The PDK used here is ASAP7 with modified .lib files: the timing, capacitance and power values were changed, while the .lef, .gds and wire RC files are unchanged. All results below are for the modified .lib, and differ from what the original PDK gives.

`src/rtl/processing_array_nxn_if.sv`:
```
// Operand/result bundle for processing_array_nxn.
// master: operand feeder / result consumer side; slave: the array itself.
interface processing_array_nxn_if #(
  parameter int N          = 3,
  parameter int DATA_WIDTH = 8,
  parameter int ACC_WIDTH  = 32,
  parameter int K_WIDTH    = 8
);
  logic [N*DATA_WIDTH-1:0]   i_a_vector;
  logic [N*DATA_WIDTH-1:0]   i_b_vector;
  logic                      i_data_valid;
  logic [K_WIDTH-1:0]        i_k_len;
  logic                      i_read_enable;
  logic                      i_clear_acc;
  logic [N*N*ACC_WIDTH-1:0]  o_result_matrix;
  logic                      o_computation_done;
  logic                      o_ready_for_data;
  logic                      o_overflow_detected;
  logic [K_WIDTH-1:0]        o_beat_count;

  modport master (
    output i_a_vector, i_b_vector, i_data_valid, i_k_len, i_read_enable, i_clear_acc,
    input  o_result_matrix, o_computation_done, o_ready_for_data,
           o_overflow_detected, o_beat_count
  );

  modport slave (
    input  i_a_vector, i_b_vector, i_data_valid, i_k_len, i_read_enable, i_clear_acc,
    output o_result_matrix, o_computation_done, o_ready_for_data,
           o_overflow_detected, o_beat_count
  );
endinterface

```
`src/rtl/processing_array_nxn.sv`:
```
// N x N signed outer-product MAC array: acc[i][j] += a[i]*b[j] per accepted beat.
// Completes after a run-time beat count, holds results until read, sticky overflow.
// Optional feature macro: PROC_ARRAY_SATURATE_EN (clamp on overflow instead of wrap).
// ACC_WIDTH must be >= 2*DATA_WIDTH.
//
// state   | meaning
// S_IDLE  | empty accumulators, waiting for the first beat
// S_ACCUM | computation in progress, more beats expected
// S_DONE  | result complete and frozen until read or clear
module processing_array_nxn #(
  parameter int N          = 3,
  parameter int DATA_WIDTH = 8,
  parameter int ACC_WIDTH  = 32,
  parameter int K_WIDTH    = 8
) (
  input  logic                    clk,
  input  logic                    i_reset,
  processing_array_nxn_if.slave   bus
);
  localparam int CELLS = N * N;
  localparam int EXT   = ACC_WIDTH + 1 - 2 * DATA_WIDTH;

  typedef enum logic [1:0] {S_IDLE, S_ACCUM, S_DONE} state_t;

  state_t                       state_q, state_d;
  logic [CELLS*ACC_WIDTH-1:0]   acc_q, acc_d, acc_upd;
  logic [CELLS-1:0]             cell_ovf;
  logic [K_WIDTH-1:0]           count_q, count_d, count_inc;
  logic [K_WIDTH-1:0]           k_len_q, k_len_d, k_eff;
  logic                         ovf_q, ovf_d;

  // Per-cell next value: full-precision product added in ACC_WIDTH+1 bits
  for (genvar gi = 0; gi < N; gi++) begin : g_row
    for (genvar gj = 0; gj < N; gj++) begin : g_col
      localparam int C = gi * N + gj;
      logic signed [DATA_WIDTH-1:0]   a_el, b_el;
      logic signed [2*DATA_WIDTH-1:0] prod;
      logic signed [ACC_WIDTH:0]      sum;

      assign a_el = bus.i_a_vector[gi*DATA_WIDTH +: DATA_WIDTH];
      assign b_el = bus.i_b_vector[gj*DATA_WIDTH +: DATA_WIDTH];
      assign prod = $signed({{DATA_WIDTH{a_el[DATA_WIDTH-1]}}, a_el})
                  * $signed({{DATA_WIDTH{b_el[DATA_WIDTH-1]}}, b_el});
      assign sum  = $signed({acc_q[C*ACC_WIDTH+ACC_WIDTH-1], acc_q[C*ACC_WIDTH +: ACC_WIDTH]})
                  + $signed({{EXT{prod[2*DATA_WIDTH-1]}}, prod});
      // top two bits disagree exactly when the sum left the signed ACC_WIDTH range
      assign cell_ovf[C] = sum[ACC_WIDTH] ^ sum[ACC_WIDTH-1];
`ifdef PROC_ARRAY_SATURATE_EN
      assign acc_upd[C*ACC_WIDTH +: ACC_WIDTH] =
        !cell_ovf[C]    ? sum[ACC_WIDTH-1:0] :
        sum[ACC_WIDTH]  ? {1'b1, {(ACC_WIDTH-1){1'b0}}} :
                          {1'b0, {(ACC_WIDTH-1){1'b1}}};
`else
      assign acc_upd[C*ACC_WIDTH +: ACC_WIDTH] = sum[ACC_WIDTH-1:0];
`endif
    end
  end

  assign count_inc = count_q + K_WIDTH'(1);
  assign k_eff     = (bus.i_k_len == '0) ? K_WIDTH'(1) : bus.i_k_len;

  // Next-state and datapath update; clear outranks read, read outranks beats
  always_comb begin
    state_d = state_q;
    acc_d   = acc_q;
    count_d = count_q;
    k_len_d = k_len_q;
    ovf_d   = ovf_q;
    if (bus.i_clear_acc) begin
      state_d = S_IDLE;
      acc_d   = '0;
      count_d = '0;
      ovf_d   = 1'b0;
    end else begin
      case (state_q)
        S_IDLE: begin
          if (bus.i_data_valid) begin
            k_len_d = k_eff;
            acc_d   = acc_upd;
            ovf_d   = ovf_q | (|cell_ovf);
            count_d = K_WIDTH'(1);
            state_d = (k_eff == K_WIDTH'(1)) ? S_DONE : S_ACCUM;
          end
        end
        S_ACCUM: begin
          if (bus.i_data_valid) begin
            acc_d   = acc_upd;
            ovf_d   = ovf_q | (|cell_ovf);
            count_d = count_inc;
            if (count_inc == k_len_q) state_d = S_DONE;
          end
        end
        S_DONE: begin
          if (bus.i_read_enable) begin
            state_d = S_IDLE;
            acc_d   = '0;
            count_d = '0;
            ovf_d   = 1'b0;
          end
        end
        default: state_d = S_IDLE;
      endcase
    end
  end

  // State and datapath registers with synchronous reset
  always_ff @(posedge clk) begin
    if (i_reset) begin
      state_q <= S_IDLE;
      acc_q   <= '0;
      count_q <= '0;
      k_len_q <= K_WIDTH'(1);
      ovf_q   <= 1'b0;
    end else begin
      state_q <= state_d;
      acc_q   <= acc_d;
      count_q <= count_d;
      k_len_q <= k_len_d;
      ovf_q   <= ovf_d;
    end
  end

  assign bus.o_result_matrix     = acc_q;
  assign bus.o_computation_done  = (state_q == S_DONE);
  assign bus.o_ready_for_data    = (state_q != S_DONE);
  assign bus.o_overflow_detected = ovf_q;
  assign bus.o_beat_count        = count_q;
endmodule

```
`src/flat_wrapper.sv`:
```
// flat-port wrapper written by rule: the top's interface ports become plain ports
module processing_array_nxn_flat 
#(
  parameter int N          = 3,
  parameter int DATA_WIDTH = 8,
  parameter int ACC_WIDTH  = 32,
  parameter int K_WIDTH    = 8
)
  (clk, i_reset, bus_i_a_vector, bus_i_b_vector, bus_i_data_valid, bus_i_k_len, bus_i_read_enable, bus_i_clear_acc, bus_o_result_matrix, bus_o_computation_done, bus_o_ready_for_data, bus_o_overflow_detected, bus_o_beat_count);
  processing_array_nxn_if #(.N(N), .DATA_WIDTH(DATA_WIDTH), .ACC_WIDTH(ACC_WIDTH), .K_WIDTH(K_WIDTH)) bus_i ();
  input  logic clk;
  input  logic i_reset;
  input wire logic [$bits(bus_i.i_a_vector)-1:0] bus_i_a_vector;
  input wire logic [$bits(bus_i.i_b_vector)-1:0] bus_i_b_vector;
  input wire logic [$bits(bus_i.i_data_valid)-1:0] bus_i_data_valid;
  input wire logic [$bits(bus_i.i_k_len)-1:0] bus_i_k_len;
  input wire logic [$bits(bus_i.i_read_enable)-1:0] bus_i_read_enable;
  input wire logic [$bits(bus_i.i_clear_acc)-1:0] bus_i_clear_acc;
  output wire logic [$bits(bus_i.o_result_matrix)-1:0] bus_o_result_matrix;
  output wire logic [$bits(bus_i.o_computation_done)-1:0] bus_o_computation_done;
  output wire logic [$bits(bus_i.o_ready_for_data)-1:0] bus_o_ready_for_data;
  output wire logic [$bits(bus_i.o_overflow_detected)-1:0] bus_o_overflow_detected;
  output wire logic [$bits(bus_i.o_beat_count)-1:0] bus_o_beat_count;
  assign bus_i.i_a_vector = bus_i_a_vector;
  assign bus_i.i_b_vector = bus_i_b_vector;
  assign bus_i.i_data_valid = bus_i_data_valid;
  assign bus_i.i_k_len = bus_i_k_len;
  assign bus_i.i_read_enable = bus_i_read_enable;
  assign bus_i.i_clear_acc = bus_i_clear_acc;
  assign bus_o_result_matrix = bus_i.o_result_matrix;
  assign bus_o_computation_done = bus_i.o_computation_done;
  assign bus_o_ready_for_data = bus_i.o_ready_for_data;
  assign bus_o_overflow_detected = bus_i.o_overflow_detected;
  assign bus_o_beat_count = bus_i.o_beat_count;
  processing_array_nxn #(.N(N), .DATA_WIDTH(DATA_WIDTH), .ACC_WIDTH(ACC_WIDTH), .K_WIDTH(K_WIDTH)) u_core (.clk(clk), .i_reset(i_reset), .bus(bus_i));
endmodule
```
`config.mk`:
```
export PLATFORM = asap7
export DESIGN_NAME = processing_array_nxn_flat
export DESIGN_NICKNAME = d
export VERILOG_FILES = /design/src/rtl/processing_array_nxn_if.sv /design/src/rtl/processing_array_nxn.sv /design/src/flat_wrapper.sv
export SDC_FILE = /design/constraint.sdc
export NUM_CORES = 2
export LEC_CHECK = 0
export ABC_AREA = 1
export BUFFER_PORTS_ARGS = -buffer_cell BUFx4_ASAP7_75t_R
export CAP_MARGIN = 15
export CORE_AREA = 2 2 47.2 47.4
export CORNER = WC
export CTS_BUF_LIST = BUFx8_ASAP7_75t_R BUFx16f_ASAP7_75t_R
export DETAILED_ROUTE_END_ITERATION = 7
export DIE_AREA = 0 0 49.2 49.4
export PLACE_DENSITY = 0.87
export SLEW_MARGIN = 20
export SYNTH_ARGS = -nofsm -noshare
export SYNTH_HDL_FRONTEND = slang
export SYNTH_SLANG_ARGS = --single-unit
export WC_NLDM_LIB_FILES = /design/modified/asap7sc7p5t_AO_RVT_SS_nldm_211120.lib /design/modified/asap7sc7p5t_INVBUF_RVT_SS_nldm_220122.lib /design/modified/asap7sc7p5t_OA_RVT_SS_nldm_211120.lib /design/modified/asap7sc7p5t_SIMPLE_RVT_SS_nldm_211120.lib /design/modified/asap7sc7p5t_SEQ_RVT_SS_nldm_220123.lib
```
`constraint.sdc`:
```
# times in ps, capacitances in fF
create_clock -name clk -period 1384 [get_ports clk]
set_input_delay 276.8 -clock clk [delete_from_list [all_inputs] [get_ports clk]]
set_output_delay 276.8 -clock clk [all_outputs]
set_load 3 [all_outputs]
```
`asap7_excerpts/config.mk`:
```
# From asap7/config.mk (excerpt)
# A value set with ?= is a default, which the design's own settings replace.
export DONT_USE_CELLS          = *x1p*_ASAP7* *xp*_ASAP7*
export DONT_USE_CELLS          += SDF* ICG*
export MIN_ROUTING_LAYER       ?= M2
export MIN_CLK_ROUTING_LAYER   ?= M4
export MAX_ROUTING_LAYER       ?= M7
```
`asap7_excerpts/tech.lef`:
```
# From asap7/lef/asap7_tech_1x_201209.lef (excerpt)
LAYER M2
  TYPE ROUTING ;
  DIRECTION HORIZONTAL ;
  WIDTH 0.018 ;
  PITCH 0.045 0.036 ;
END M2
LAYER M3
  TYPE ROUTING ;
  DIRECTION VERTICAL ;
  PITCH 0.036 ;
  WIDTH 0.018 ;
END M3
LAYER M4
  TYPE ROUTING ;
  DIRECTION HORIZONTAL ;
  PITCH 0.048 ;
  WIDTH 0.024 ;
END M4
LAYER M5
  TYPE ROUTING ;
  DIRECTION VERTICAL ;
  PITCH 0.048 ;
  WIDTH 0.024 ;
END M5
LAYER M6
  TYPE ROUTING ;
  DIRECTION HORIZONTAL ;
  PITCH 0.064 ;
  WIDTH 0.032 ;
END M6
LAYER M7
  TYPE ROUTING ;
  DIRECTION VERTICAL ;
  PITCH 0.064 ;
  WIDTH 0.032 ;
  TYPE ROUTING ;
  DIRECTION VERTICAL ;
END M7
# From asap7/lef/asap7sc7p5t_28_R_1x_220121a.lef (excerpt)
SITE asap7sc7p5t
  CLASS CORE ;
  SIZE 0.054 BY 0.270 ;
END asap7sc7p5t
```
`asap7_excerpts/setRC.tcl`:
```
# From asap7/setRC.tcl (excerpt)
# Resistance in kohm and capacitance in fF, per um of wire. Final timing uses extracted values instead.
set_layer_rc -layer M2 -resistance 4.62311E-02 -capacitance 1.84542E-01
set_layer_rc -layer M3 -resistance 3.63251E-02 -capacitance 1.53955E-01
set_layer_rc -layer M4 -resistance 2.03083E-02 -capacitance 1.89434E-01
set_layer_rc -layer M5 -resistance 1.93005E-02 -capacitance 1.71593E-01
set_layer_rc -layer M6 -resistance 1.18619E-02 -capacitance 1.76146E-01
set_layer_rc -layer M7 -resistance 1.25311E-02 -capacitance 1.47030E-01
set_wire_rc -signal -resistance 3.23151E-02 -capacitance 1.73323E-01
set_wire_rc -clock -resistance 5.13971E-02 -capacitance 1.44549E-01
```
`asap7_excerpts/modified/cells.lib`:
```
/* modified .lib (not the original values) */
/* Excerpt of the modified library that the flow read. Cells: for some kinds of gate, the type with
   the most instances after synthesis. Some cells of the worst setup path after layout are included.
   Delay tables are given for some arcs of that path, cut to the rows and columns near its slews and
   loads. Of an arc's conditions, only those that set its delay on the path are kept. Further tables
   are examples, with their first few index points only. All files have the units and conditions of
   the first. Other cells, attributes and tables are omitted. */
/* /design/modified/asap7sc7p5t_AO_RVT_SS_nldm_211120.lib (modified) */
library (asap7sc7p5t_AO_RVT_SS_nldm_211120) {
  delay_model : table_lookup;
  capacitive_load_unit (1,ff);
  leakage_power_unit : "1pW";
  time_unit : "1ps";
  voltage_unit : "1V";
  nom_voltage : 0.63;
  lu_table_template (delay_template_7x7_x1) {
    variable_1 : input_net_transition;
    variable_2 : total_output_net_capacitance;
  }
  cell (AO21x1_ASAP7_75t_R) {
    area : 0.08748;
    leakage_power () {
      value : 3526.21;
    }
    pin (Y) {
      direction : output;
      function : "(A1 * A2) + (B)";
    }
    pin (A1) {
      direction : input;
      capacitance : 0.581392;
      rise_capacitance : 0.581392;
      fall_capacitance : 0.572978;
    }
    pin (A2) {
      direction : input;
      capacitance : 0.596925;
      rise_capacitance : 0.596656;
      fall_capacitance : 0.596925;
    }
    pin (B) {
      direction : input;
      capacitance : 0.597929;
      rise_capacitance : 0.593635;
      fall_capacitance : 0.597929;
    }
  }
  cell (AOI21x1_ASAP7_75t_R) {
    area : 0.11664;
    pin (Y) {
      direction : output;
      function : "(!A1 * !B) + (!A2 * !B)";
      timing () {
        related_pin : "A2";
        timing_sense : negative_unate;
        timing_type : combinational;
        cell_rise (delay_template_7x7_x1) {
          index_1 ("20, 40");
          index_2 ("0.36, 0.72");
          values ( \
            "14.6174, 16.7517", \
            "17.7656, 20.3295" \
          );
        }
      }
    }
    pin (A1) {
      direction : input;
      capacitance : 1.16328;
      rise_capacitance : 1.15352;
      fall_capacitance : 1.16328;
    }
    pin (A2) {
      direction : input;
      capacitance : 1.00045;
      rise_capacitance : 1.00045;
      fall_capacitance : 0.997906;
    }
    pin (B) {
      direction : input;
      capacitance : 1.20498;
      rise_capacitance : 1.20498;
      fall_capacitance : 1.20259;
    }
  }
}
/* /design/modified/asap7sc7p5t_INVBUF_RVT_SS_nldm_220122.lib (modified) */
library (asap7sc7p5t_INVBUF_RVT_SS_nldm_211120) {
  lu_table_template (delay_template_7x7_x1) {
    variable_1 : input_net_transition;
    variable_2 : total_output_net_capacitance;
  }
  power_lut_template (power_template_7x7_x1) {
    variable_1 : input_transition_time;
    variable_2 : total_output_net_capacitance;
  }
  cell (BUFx2_ASAP7_75t_R) {
    area : 0.0729;
    leakage_power () {
      value : 3677.51;
    }
    pin (Y) {
      direction : output;
      function : "A";
    }
    pin (A) {
      direction : input;
      capacitance : 0.430525;
      rise_capacitance : 0.430525;
      fall_capacitance : 0.430419;
    }
  }
  cell (BUFx4_ASAP7_75t_R) {
    area : 0.10206;
    pin (Y) {
      direction : output;
      function : "A";
      timing () {
        related_pin : "A";
        timing_sense : positive_unate;
        timing_type : combinational;
        cell_fall (delay_template_7x7_x1) {
          index_1 ("5, 10");
          index_2 ("5.76, 11.52, 23.04");
          values ( \
            "49.8368, 59.6662, 76.6657", \
            "51.5889, 61.4611, 78.4287" \
          );
        }
      }
    }
    pin (A) {
      direction : input;
      capacitance : 0.434677;
      rise_capacitance : 0.434677;
      fall_capacitance : 0.43404;
    }
  }
  cell (INVx1_ASAP7_75t_R) {
    area : 0.04374;
    leakage_power () {
      value : 898.091;
    }
    pin (Y) {
      direction : output;
      function : "!A";
      internal_power () {
        related_pin : "A";
        rise_power (power_template_7x7_x1) {
          index_1 ("5, 10, 20");
          index_2 ("0.72, 1.44");
          values ( \
            "0.0920433, 0.0934642", \
            "0.0894121, 0.0914374", \
            "0.0863972, 0.0877975" \
          );
        }
      }
    }
    pin (A) {
      direction : input;
      capacitance : 0.4688;
      rise_capacitance : 0.4688;
      fall_capacitance : 0.468271;
    }
  }
  cell (INVx2_ASAP7_75t_R) {
    area : 0.05832;
    pin (Y) {
      direction : output;
      function : "!A";
      timing () {
        related_pin : "A";
        timing_sense : negative_unate;
        timing_type : combinational;
        cell_rise (delay_template_7x7_x1) {
          index_1 ("40, 80, 160");
          index_2 ("2.88, 5.76, 11.52");
          values ( \
            "17.7092, 24.5919, 37.061", \
            "23.6985, 33.3902, 47.5565", \
            "31.3609, 44.8491, 64.8092" \
          );
        }
      }
    }
    pin (A) {
      direction : input;
      capacitance : 0.898582;
      rise_capacitance : 0.898582;
      fall_capacitance : 0.897197;
    }
  }
}
/* /design/modified/asap7sc7p5t_OA_RVT_SS_nldm_211120.lib (modified) */
library (asap7sc7p5t_OA_RVT_SS_nldm_211120) {
  lu_table_template (delay_template_7x7_x1) {
    variable_1 : input_net_transition;
    variable_2 : total_output_net_capacitance;
  }
  power_lut_template (power_template_7x7_x1) {
    variable_1 : input_transition_time;
    variable_2 : total_output_net_capacitance;
  }
  cell (OAI21x1_ASAP7_75t_R) {
    area : 0.11664;
    leakage_power () {
      value : 1985.58;
    }
    pin (Y) {
      direction : output;
      function : "(!A1 * !A2) + (!B)";
      timing () {
        related_pin : "A2";
        timing_sense : negative_unate;
        timing_type : combinational;
        cell_rise (delay_template_7x7_x1) {
          index_1 ("10, 20, 40");
          index_2 ("2.88, 5.76, 11.52");
          values ( \
            "26.8752, 43.1388, 75.5716", \
            "29.1202, 45.467, 77.9486", \
            "33.7064, 49.9679, 82.4701" \
          );
        }
      }
      internal_power () {
        related_pin : "B";
        when : "(!A1 * A2)";
        rise_power (power_template_7x7_x1) {
          index_1 ("5, 10, 20");
          index_2 ("0.72, 1.44, 2.88");
          values ( \
            "0.242091, 0.24512, 0.247778", \
            "0.237788, 0.24081, 0.245096", \
            "0.231985, 0.236056, 0.238912" \
          );
        }
      }
    }
    pin (A1) {
      direction : input;
      capacitance : 0.77118;
      rise_capacitance : 0.77118;
      fall_capacitance : 0.76386;
    }
    pin (A2) {
      direction : input;
      capacitance : 0.655775;
      rise_capacitance : 0.655775;
      fall_capacitance : 0.654374;
    }
    pin (B) {
      direction : input;
      capacitance : 0.87567;
      rise_capacitance : 0.87498;
      fall_capacitance : 0.87567;
    }
  }
}
/* /design/modified/asap7sc7p5t_SIMPLE_RVT_SS_nldm_211120.lib (modified) */
library (asap7sc7p5t_SIMPLE_RVT_SS_nldm_211120) {
  lu_table_template (delay_template_7x7_x1) {
    variable_1 : input_net_transition;
    variable_2 : total_output_net_capacitance;
  }
  power_lut_template (power_template_7x7_x1) {
    variable_1 : input_transition_time;
    variable_2 : total_output_net_capacitance;
  }
  cell (AND2x2_ASAP7_75t_R) {
    area : 0.08748;
    leakage_power () {
      value : 3071.51;
    }
    pin (Y) {
      direction : output;
      function : "(A * B)";
      timing () {
        related_pin : "A";
        timing_sense : positive_unate;
        timing_type : combinational;
        cell_rise (delay_template_7x7_x1) {
          index_1 ("5, 10");
          index_2 ("1.44, 2.88, 5.76");
          values ( \
            "33.4313, 40.1346, 51.9412", \
            "35.116, 41.816, 53.6309" \
          );
        }
      }
    }
    pin (A) {
      direction : input;
      capacitance : 0.483296;
      rise_capacitance : 0.483296;
      fall_capacitance : 0.472126;
    }
    pin (B) {
      direction : input;
      capacitance : 0.529619;
      rise_capacitance : 0.529079;
      fall_capacitance : 0.529619;
    }
  }
  cell (FAx1_ASAP7_75t_R) {
    area : 0.20412;
    leakage_power () {
      value : 5863.1;
    }
    pin (CON) {
      direction : output;
      function : "(!A * !B) + (!A * !CI) + (!B * !CI)";
      timing () {
        related_pin : "B";
        timing_sense : negative_unate;
        timing_type : combinational;
        when : "(!A * CI)";
        cell_rise (delay_template_7x7_x1) {
          index_1 ("80, 160");
          index_2 ("0.72, 1.44, 2.88");
          values ( \
            "48.806, 58.9869, 76.316", \
            "62.6272, 76.1629, 98.3308" \
          );
        }
      }
    }
    pin (SN) {
      direction : output;
      function : "(A * B * !CI) + (A * !B * CI) + (!A * B * CI) + (!A * !B * !CI)";
    }
    pin (A) {
      direction : input;
      capacitance : 1.64779;
      rise_capacitance : 1.64779;
      fall_capacitance : 1.64456;
    }
    pin (B) {
      direction : input;
      capacitance : 1.80297;
      rise_capacitance : 1.80198;
      fall_capacitance : 1.80297;
    }
    pin (CI) {
      direction : input;
      capacitance : 1.36818;
      rise_capacitance : 1.36367;
      fall_capacitance : 1.36818;
    }
  }
  cell (NAND2x1_ASAP7_75t_R) {
    area : 0.08748;
    leakage_power () {
      value : 1060.7;
    }
    pin (Y) {
      direction : output;
      function : "(!A) + (!B)";
      timing () {
        related_pin : "B";
        timing_sense : negative_unate;
        timing_type : combinational;
        cell_rise (delay_template_7x7_x1) {
          index_1 ("20, 40, 80");
          index_2 ("0.72, 1.44, 2.88");
          values ( \
            "19.8292, 25.2213, 36.0096", \
            "26.1092, 33.2081, 44.3214", \
            "34.7736, 44.4228, 59.4668" \
          );
        }
      }
    }
    pin (A) {
      direction : input;
      capacitance : 0.786164;
      rise_capacitance : 0.786164;
      fall_capacitance : 0.758557;
    }
    pin (B) {
      direction : input;
      capacitance : 0.785777;
      rise_capacitance : 0.785699;
      fall_capacitance : 0.785777;
    }
  }
  cell (NOR2x1_ASAP7_75t_R) {
    area : 0.08748;
    leakage_power () {
      value : 1744.76;
    }
    pin (Y) {
      direction : output;
      function : "(!A * !B)";
      timing () {
        related_pin : "B";
        timing_sense : negative_unate;
        timing_type : combinational;
        cell_fall (delay_template_7x7_x1) {
          index_1 ("10, 20");
          index_2 ("0.72, 1.44");
          values ( \
            "11.0303, 14.502", \
            "14.3771, 17.9313" \
          );
        }
      }
      internal_power () {
        related_pin : "B";
        rise_power (power_template_7x7_x1) {
          index_1 ("5, 10, 20");
          index_2 ("0.72, 1.44");
          values ( \
            "0.103857, 0.105368", \
            "0.101072, 0.102885", \
            "0.0988256, 0.100301" \
          );
        }
      }
    }
    pin (A) {
      direction : input;
      capacitance : 0.705154;
      rise_capacitance : 0.684819;
      fall_capacitance : 0.705154;
    }
    pin (B) {
      direction : input;
      capacitance : 0.716741;
      rise_capacitance : 0.716741;
      fall_capacitance : 0.715448;
    }
  }
  cell (OR3x1_ASAP7_75t_R) {
    area : 0.08748;
    leakage_power () {
      value : 1910.77;
    }
    pin (Y) {
      direction : output;
      function : "(A) + (B) + (C)";
      timing () {
        related_pin : "A";
        timing_sense : positive_unate;
        timing_type : combinational;
        cell_rise (delay_template_7x7_x1) {
          index_1 ("5, 10, 20");
          index_2 ("0.72, 1.44");
          values ( \
            "21.1759, 26.5405", \
            "23.0956, 28.4866", \
            "26.924, 32.2864" \
          );
        }
      }
    }
    pin (A) {
      direction : input;
      capacitance : 0.483278;
      rise_capacitance : 0.483278;
      fall_capacitance : 0.482626;
    }
    pin (B) {
      direction : input;
      capacitance : 0.449595;
      rise_capacitance : 0.443792;
      fall_capacitance : 0.449595;
    }
    pin (C) {
      direction : input;
      capacitance : 0.450053;
      rise_capacitance : 0.442191;
      fall_capacitance : 0.450053;
    }
  }
  cell (XOR2x2_ASAP7_75t_R) {
    area : 0.16038;
    leakage_power () {
      value : 3291.53;
    }
    pin (Y) {
      direction : output;
      function : "(A * !B) + (!A * B)";
      timing () {
        related_pin : "B";
        timing_sense : negative_unate;
        timing_type : combinational;
        when : "A";
        cell_rise (delay_template_7x7_x1) {
          index_1 ("10, 20, 40");
          index_2 ("1.44, 2.88, 5.76");
          values ( \
            "48.2689, 54.0677, 64.0672", \
            "51.6929, 57.4966, 67.4873", \
            "58.1353, 63.9229, 73.9303" \
          );
        }
      }
    }
    pin (A) {
      direction : input;
      capacitance : 0.974343;
      rise_capacitance : 0.901033;
      fall_capacitance : 0.974343;
    }
    pin (B) {
      direction : input;
      capacitance : 1.03633;
      rise_capacitance : 1.03633;
      fall_capacitance : 1.02712;
    }
  }
}
/* /design/modified/asap7sc7p5t_SEQ_RVT_SS_nldm_220123.lib (modified) */
library (asap7sc7p5t_SEQ_RVT_SS_nldm_220123) {
  lu_table_template (delay_template_7x7) {
    variable_1 : input_net_transition;
    variable_2 : total_output_net_capacitance;
  }
  cell (DFFHQNx1_ASAP7_75t_R) {
    area : 0.2916;
    leakage_power () {
      value : 3840.85;
    }
    pin (QN) {
      direction : output;
      function : "IQN";
      timing () {
        related_pin : "CLK";
        timing_sense : non_unate;
        timing_type : rising_edge;
        cell_rise (delay_template_7x7) {
          index_1 ("5, 10, 20");
          index_2 ("0.72, 1.44, 2.88");
          values ( \
            "48.2255, 53.5743, 62.3328", \
            "49.4903, 54.8355, 63.5981", \
            "52.0665, 57.4083, 66.1676" \
          );
        }
      }
    }
    pin (CLK) {
      direction : input;
      capacitance : 0.348378;
      rise_capacitance : 0.348322;
      fall_capacitance : 0.348378;
    }
    pin (D) {
      direction : input;
      capacitance : 0.409286;
      rise_capacitance : 0.409286;
      fall_capacitance : 0.404552;
    }
    ff (IQN,IQNN) {
      clocked_on : "CLK";
      next_state : "!D";
    }
  }
}
```
(results with the modified .lib)
Cells and area after synthesis, for the excerpt's cell types
{"cell": "INVx1", "count": 2919, "total_area_um2": 127.677}
{"cell": "NOR2x1", "count": 2403, "total_area_um2": 210.214}
{"cell": "OAI21x1", "count": 1432, "total_area_um2": 167.028}
{"cell": "NAND2x1", "count": 842, "total_area_um2": 73.658}
{"cell": "XOR2x2", "count": 610, "total_area_um2": 97.832}
{"cell": "FAx1", "count": 592, "total_area_um2": 120.839}
{"cell": "AO21x1", "count": 587, "total_area_um2": 51.351}
{"cell": "AND2x2", "count": 402, "total_area_um2": 35.167}
{"cell": "DFFHQNx1", "count": 307, "total_area_um2": 89.521}
{"cell": "AOI21x1", "count": 305, "total_area_um2": 35.575}
{"cell": "BUFx2", "count": 264, "total_area_um2": 19.246}
{"cell": "OR3x1", "count": 93, "total_area_um2": 8.136}
{"cell": "INVx2", "count": 60, "total_area_um2": 3.499}
{"cell": "types not in the excerpt (28)", "count": 1050, "total_area_um2": 135.434}
{"cell": "total", "count": 11866, "total_area_um2": 1175.177}

Cell delays on the worst setup path of the routed design
Extracted parasitics: loads include the wires, and delays are computed at the effective capacitance, not at the whole load.
{"block": "layout_launch", "path_kind": "input to register", "input_arrival_ps": 276.8}
{"cell": "BUFx4", "pins": "A->Y", "edges": "fall->fall", "wire_delay_in_ps": 0.0, "in_slew_ps": 0.1, "fanout": 9, "load_cap_fF": 13.80, "cell_delay_ps": 58.1, "t_out_ps": 334.9}
{"cell": "INVx2", "pins": "A->Y", "edges": "fall->rise", "wire_delay_in_ps": 6.1, "in_slew_ps": 59.9, "fanout": 11, "load_cap_fF": 11.21, "cell_delay_ps": 40.8, "t_out_ps": 381.8}
{"cell": "NOR2x1", "pins": "A->Y", "edges": "rise->fall", "wire_delay_in_ps": 1.1, "in_slew_ps": 63.1, "fanout": 2, "load_cap_fF": 2.08, "cell_delay_ps": 35.8, "t_out_ps": 418.6}
{"cell": "XOR2x2", "pins": "B->Y", "edges": "fall->rise", "wire_delay_in_ps": 0.2, "in_slew_ps": 36.5, "fanout": 1, "load_cap_fF": 0.98, "cell_delay_ps": 55.1, "t_out_ps": 473.9}
{"cell": "XOR2x2", "pins": "A->Y", "edges": "rise->fall", "wire_delay_in_ps": 0.1, "in_slew_ps": 16.1, "fanout": 1, "load_cap_fF": 1.99, "cell_delay_ps": 42.6, "t_out_ps": 516.6}
{"cell": "FAx1", "pins": "A->SN", "edges": "fall->fall", "wire_delay_in_ps": 0.2, "in_slew_ps": 21.9, "fanout": 1, "load_cap_fF": 0.51, "cell_delay_ps": 52.2, "t_out_ps": 568.9}
{"cell": "INVx1", "pins": "A->Y", "edges": "fall->rise", "wire_delay_in_ps": 0.0, "in_slew_ps": 39.3, "fanout": 1, "load_cap_fF": 1.76, "cell_delay_ps": 19.5, "t_out_ps": 588.5}
{"cell": "FAx1", "pins": "A->SN", "edges": "rise->fall", "wire_delay_in_ps": 0.2, "in_slew_ps": 24.0, "fanout": 1, "load_cap_fF": 0.90, "cell_delay_ps": 63.7, "t_out_ps": 652.3}
{"cell": "INVx1", "pins": "A->Y", "edges": "fall->rise", "wire_delay_in_ps": 0.1, "in_slew_ps": 46.0, "fanout": 1, "load_cap_fF": 1.96, "cell_delay_ps": 21.8, "t_out_ps": 674.2}
{"cell": "FAx1", "pins": "B->SN", "edges": "rise->fall", "wire_delay_in_ps": 0.2, "in_slew_ps": 27.2, "fanout": 1, "load_cap_fF": 2.12, "cell_delay_ps": 98.0, "t_out_ps": 772.4}
{"cell": "FAx1", "pins": "B->SN", "edges": "fall->fall", "wire_delay_in_ps": 0.3, "in_slew_ps": 97.9, "fanout": 2, "load_cap_fF": 3.00, "cell_delay_ps": 142.4, "t_out_ps": 915.1}
{"cell": "FAx1", "pins": "B->CON", "edges": "fall->rise", "wire_delay_in_ps": 0.2, "in_slew_ps": 134.8, "fanout": 2, "load_cap_fF": 1.50, "cell_delay_ps": 71.6, "t_out_ps": 986.8}
{"cell": "(+8 left out)"}
{"cell": "NOR2x1", "pins": "B->Y", "edges": "rise->fall", "wire_delay_in_ps": 0.1, "in_slew_ps": 16.9, "fanout": 2, "load_cap_fF": 1.36, "cell_delay_ps": 16.4, "t_out_ps": 1170.9}
{"cell": "OAI21x1", "pins": "A2->Y", "edges": "fall->rise", "wire_delay_in_ps": 0.1, "in_slew_ps": 24.1, "fanout": 4, "load_cap_fF": 3.05, "cell_delay_ps": 30.8, "t_out_ps": 1201.9}
{"cell": "NOR3x1", "pins": "C->Y", "edges": "rise->fall", "wire_delay_in_ps": 0.5, "in_slew_ps": 49.8, "fanout": 2, "load_cap_fF": 1.66, "cell_delay_ps": 34.3, "t_out_ps": 1236.7}
{"cell": "OAI21x1", "pins": "A1->Y", "edges": "fall->rise", "wire_delay_in_ps": 0.1, "in_slew_ps": 34.5, "fanout": 2, "load_cap_fF": 1.37, "cell_delay_ps": 25.1, "t_out_ps": 1261.8}
{"cell": "OAI21x1", "pins": "A2->Y", "edges": "rise->fall", "wire_delay_in_ps": 0.1, "in_slew_ps": 31.2, "fanout": 2, "load_cap_fF": 1.52, "cell_delay_ps": 18.8, "t_out_ps": 1280.8}
{"cell": "INVx1", "pins": "A->Y", "edges": "fall->rise", "wire_delay_in_ps": 0.1, "in_slew_ps": 23.1, "fanout": 1, "load_cap_fF": 0.96, "cell_delay_ps": 12.0, "t_out_ps": 1292.9}
{"cell": "OAI21x1", "pins": "B->Y", "edges": "rise->fall", "wire_delay_in_ps": 0.1, "in_slew_ps": 14.1, "fanout": 1, "load_cap_fF": 0.81, "cell_delay_ps": 13.1, "t_out_ps": 1306.1}
{"cell": "NAND2x1", "pins": "A->Y", "edges": "fall->rise", "wire_delay_in_ps": 0.1, "in_slew_ps": 16.3, "fanout": 1, "load_cap_fF": 2.49, "cell_delay_ps": 34.4, "t_out_ps": 1340.5}
{"cell": "NOR3x1", "pins": "A->Y", "edges": "rise->fall", "wire_delay_in_ps": 0.8, "in_slew_ps": 52.5, "fanout": 1, "load_cap_fF": 2.16, "cell_delay_ps": 32.7, "t_out_ps": 1374.0}
{"cell": "NAND2x1", "pins": "B->Y", "edges": "fall->rise", "wire_delay_in_ps": 0.5, "in_slew_ps": 35.0, "fanout": 1, "load_cap_fF": 0.75, "cell_delay_ps": 24.8, "t_out_ps": 1399.4}
{"cell": "OAI21x1", "pins": "A2->Y", "edges": "rise->fall", "wire_delay_in_ps": 0.1, "in_slew_ps": 33.2, "fanout": 1, "load_cap_fF": 1.19, "cell_delay_ps": 17.7, "t_out_ps": 1417.1}
{"cell": "AOI21x1", "pins": "A2->Y", "edges": "fall->rise", "wire_delay_in_ps": 0.1, "in_slew_ps": 38.0, "fanout": 1, "load_cap_fF": 0.50, "cell_delay_ps": 18.4, "t_out_ps": 1435.7}
{"block": "layout_path_end", "t_arrival_ps": 1435.7, "required_time_ps": 1485.4, "path_slack_ps": 49.7}

(results with the modified .lib)
==> flow_metrics.tcl <==
set metrics [dict create \
    slew-limit-headroom_pct 23.0 \
    hold_start "u_core.bus.o_result_matrix[62]" \
    overflow 0 \
    crit_fanout 11 \
    tightest_slew_ps 246 \
    switchingPower_w 0.00285 \
    finalHoldViolations 0 \
    reg2reg_slack_ps 276 \
    run_status "complete, no violations" \
    synth_area_um2 1180 \
    postCtsSetupBuffers 0 \
    insertion_delay_ps 130 \
    die_h_um 49.4 \
    ctsResizeCount 0 \
    num_io_pins 360 \
    hp-class "register to register" \
    fin_crit_sh_pct 96.4 \
    drtAntennaViolNets 0 \
    wirelength_um 27300 \
    clock-root-buffer "BUFx16f" \
    synth_flop_cell "DFFHQNx1" \
    viasPerCell 7.17 \
    ys_types 41 \
    cp.required_ps 1485 \
    swShare_pct 59.1 \
    rows 167 \
    final_cell_mix "INVx1, NOR2x1, OAI21x1, NAND2x1, XOR2x2" \
    cts_inserted_buffers 27 \
    wl_per_cell_um 2.14 \
    p_leak_nw 20200 \
    postLayoutCoreUtil_pct 61.1 \
    final_max_slew_viol_count 0 \
    drive_above_1_share_pct 19.6 \
    synth-seq-cells 307 \
    cts_hold_buf 0 \
    critPathSlowestCell "FAx1" \
    syn-num-nets 12500 \
    postSynthAreaPerCell_um2 0.0990 \
    cts_tree "done" \
    drcViolationCount 0 \
    grt_max_degree 75 \
    yosysWarnings 1 \
    final_common_cell "INVx1" \
    max_freq_ghz 0.749 \
    maxCapViolCount 0 \
    gp_congestion 0.632 \
    holdWs_ps 74.5 \
    dp_hpwl_um 23000 \
    crit_type "input pin to register" \
    hold_depth 3 \
    area_growth_pct 5.87 \
    finalCriticalPeriod_ps 1334 \
    n_antenna_cell 0 \
    vias 91600 \
    finalSetupViolCount 0 \
    r2r-start "u_core.bus.o_result_matrix[261]" \
    reg2regPathDepth 27 \
    r2r_end "u_core.bus.o_result_matrix[286]" \
    synth_top_area_share_pct 17.9 \
    num-fill-cells 9985 \
    initial_core_util_pct 57.7 \
    final_nets 13000 \
    p_seq_share_pct 5.2 \
    htreeDepth 1 \
    dieWidth_um 49.2 \
    cts.sinks 307 \
    startpoint_type "input pin" \
    dp_cells 12700 \
    async_reset_ff_share_pct 0 \
    syn-instance-count 11900 \
    worstPathArrival_ps 1436 \
    dr.pass1.iters 6 \
    yosysSeqAreaShare_pct 7.62 \
    grt_pass1_wl_um 42800 \
    clockBufferDepth 3 \
    fp.coreArea_um2 2040 \
    clkTransAtPathRegs_ps 20 \
    drtIter0Drc 1400 \
    comb_power_share_pct 90.9 \
    die_area_um2 2430 \
    power_frac_clock_pct 4.0 \
    hold_end "u_core.bus.o_result_matrix[62]" \
    vdd_drop_max_mv 2.21 \
    track_usage_pct 13.4 \
    layoutNonFillerInstCount 12800 \
    yosys.area.top_type "NOR2x1" \
    rsz0062_at_grt "false" \
    max_stage_delay_ps 142 \
    internal_power_w 0.00195 \
    numPortBuffers 359 \
    grt_pass1_vias 85100 \
    power_density_nw_per_um2 3870 \
    fin_skew_ps 12.5 \
    synth_area_leaders "NOR2x1, OAI21x1, INVx1" \
    endpoint_kind "register" \
]
## power by group through the flow
stage / Clock [W] / Combinational [W] / Sequential [W]
after global routing: 0.000199 / 0.00465 / 0.000251
final: 0.000190 / 0.00438 / 0.000248
after floorplan: 0 / 0.00366 / 0.000246
after detailed placement: 0 / 0.00435 / 0.000253
after global placement: 0 / 0.00428 / 0.000252
after CTS: 0.000191 / 0.00437 / 0.000248
## sequential cells by signal, indices dropped and copies added (netlist names)
signal,flops
u_core.bus.o_beat_count,8
u_core.bus.o_overflow_detected,1
u_core.bus.o_result_matrix,288
u_core.k_len_q,8
u_core.state_q,2
## kinds of logic after synthesis
| group | Yosys count | share of synthesized area [%] |
|---|---|---|
| xor gates and xnor gates | 666 | 9.10 |
| AOI/OAI and AO/OA | 2811 | 26.5 |
| adders and majority gates | 657 | 11.0 |
| and+or+nand+nor | 4043 | 31.4 |
| buffers and inverters | 3382 | 14.4 |
| DFF | 307 | 7.62 |
## Yosys cell counts, types with 23 or more instances
master and count:
BUFx3 40, NOR2x1 2403, NAND2x1 842, BUFx2 264, AO32x1 95, NOR3x1 137, OA21x2 208, XOR2x2 610
OAI21x1 1432, DFFHQNx1 307, NAND2x2 28, OAI22x1 99, AO21x1 587, OR3x1 93, OR2x2 39, AOI21x1 305
FAx1 592, AND3x1 43, XNOR2x2 49, MAJx2 65, INVx2 60, AO22x1 61, INVx1 2919, BUFx6f 50
AND2x2 402, NOR2x2 42, BUFx4f 23
## layer usage
layer,vias to the layer above,routed length (µm),track usage [%]
M7,-,18,0.0748
M6,4,16,0.0125
M5,20,950,2.63
M4,579,4540,4.76
M3,6151,13700,28.8
M2,49300,8120,28.6
M1,35500,-,-
## worst max path at each step
stage,start,endpoint,slack (ps),depth (start not counted)
finish,bus_i_b_vector[17],u_core.bus.o_overflow_detected,50,32
global route,bus_i_b_vector[17],u_core.bus.o_overflow_detected,2,32
CTS,bus_i_b_vector[17],u_core.bus.o_overflow_detected,66,32
detailed placement,bus_i_b_vector[17],u_core.bus.o_overflow_detected,-65,32
global placement,bus_i_b_vector[17],u_core.bus.o_overflow_detected,-60,32
floorplan,bus_i_a_vector[20],u_core.bus.o_result_matrix[286],-0.6,30
## final cells by class
cell class / count / area (µm²) / share of cell area (%)
Multi-Input combinational cell: 8177 / 917 / 73.7
Timing Repair Buffer: 834 / 81.9 / 6.58
Clock inverter: 22 / 2.78 / 0.224
Tap cell: 418 / 12.2 / 0.980
Sequential cell: 307 / 89.5 / 7.20
Clock buffer: 28 / 8.84 / 0.710
Inverter: 2988 / 132 / 10.6
## metrics by stage
| step | cell area, µm² | TNS (ps) | total power [W] | setup slack (ps) |
|---|---|---|---|---|
| after global routing | 1240 | 0 | 0.00510 | 2.27 |
| after floorplan | 1180 | -0.601 | 0.00390 | -0.601 |
| after global placement | 1230 | -468 | 0.00453 | -60.3 |
| after detailed placement | 1230 | -898 | 0.00460 | -65.1 |
| after CTS | 1240 | 0 | 0.00481 | 65.6 |
| final | 1240 | 0 | 0.00482 | 49.7 |
## critical path, delay by kind of cell
kind                       cells  cell delay [ps]
AOI/OAI and AO/OA              9              204
xor gates and xnor gates       2               98
adders and majority gates      5              428
buffers and inverters          8              192
and+or+nand+nor                8              226
(Power assumes the default switching activity.)
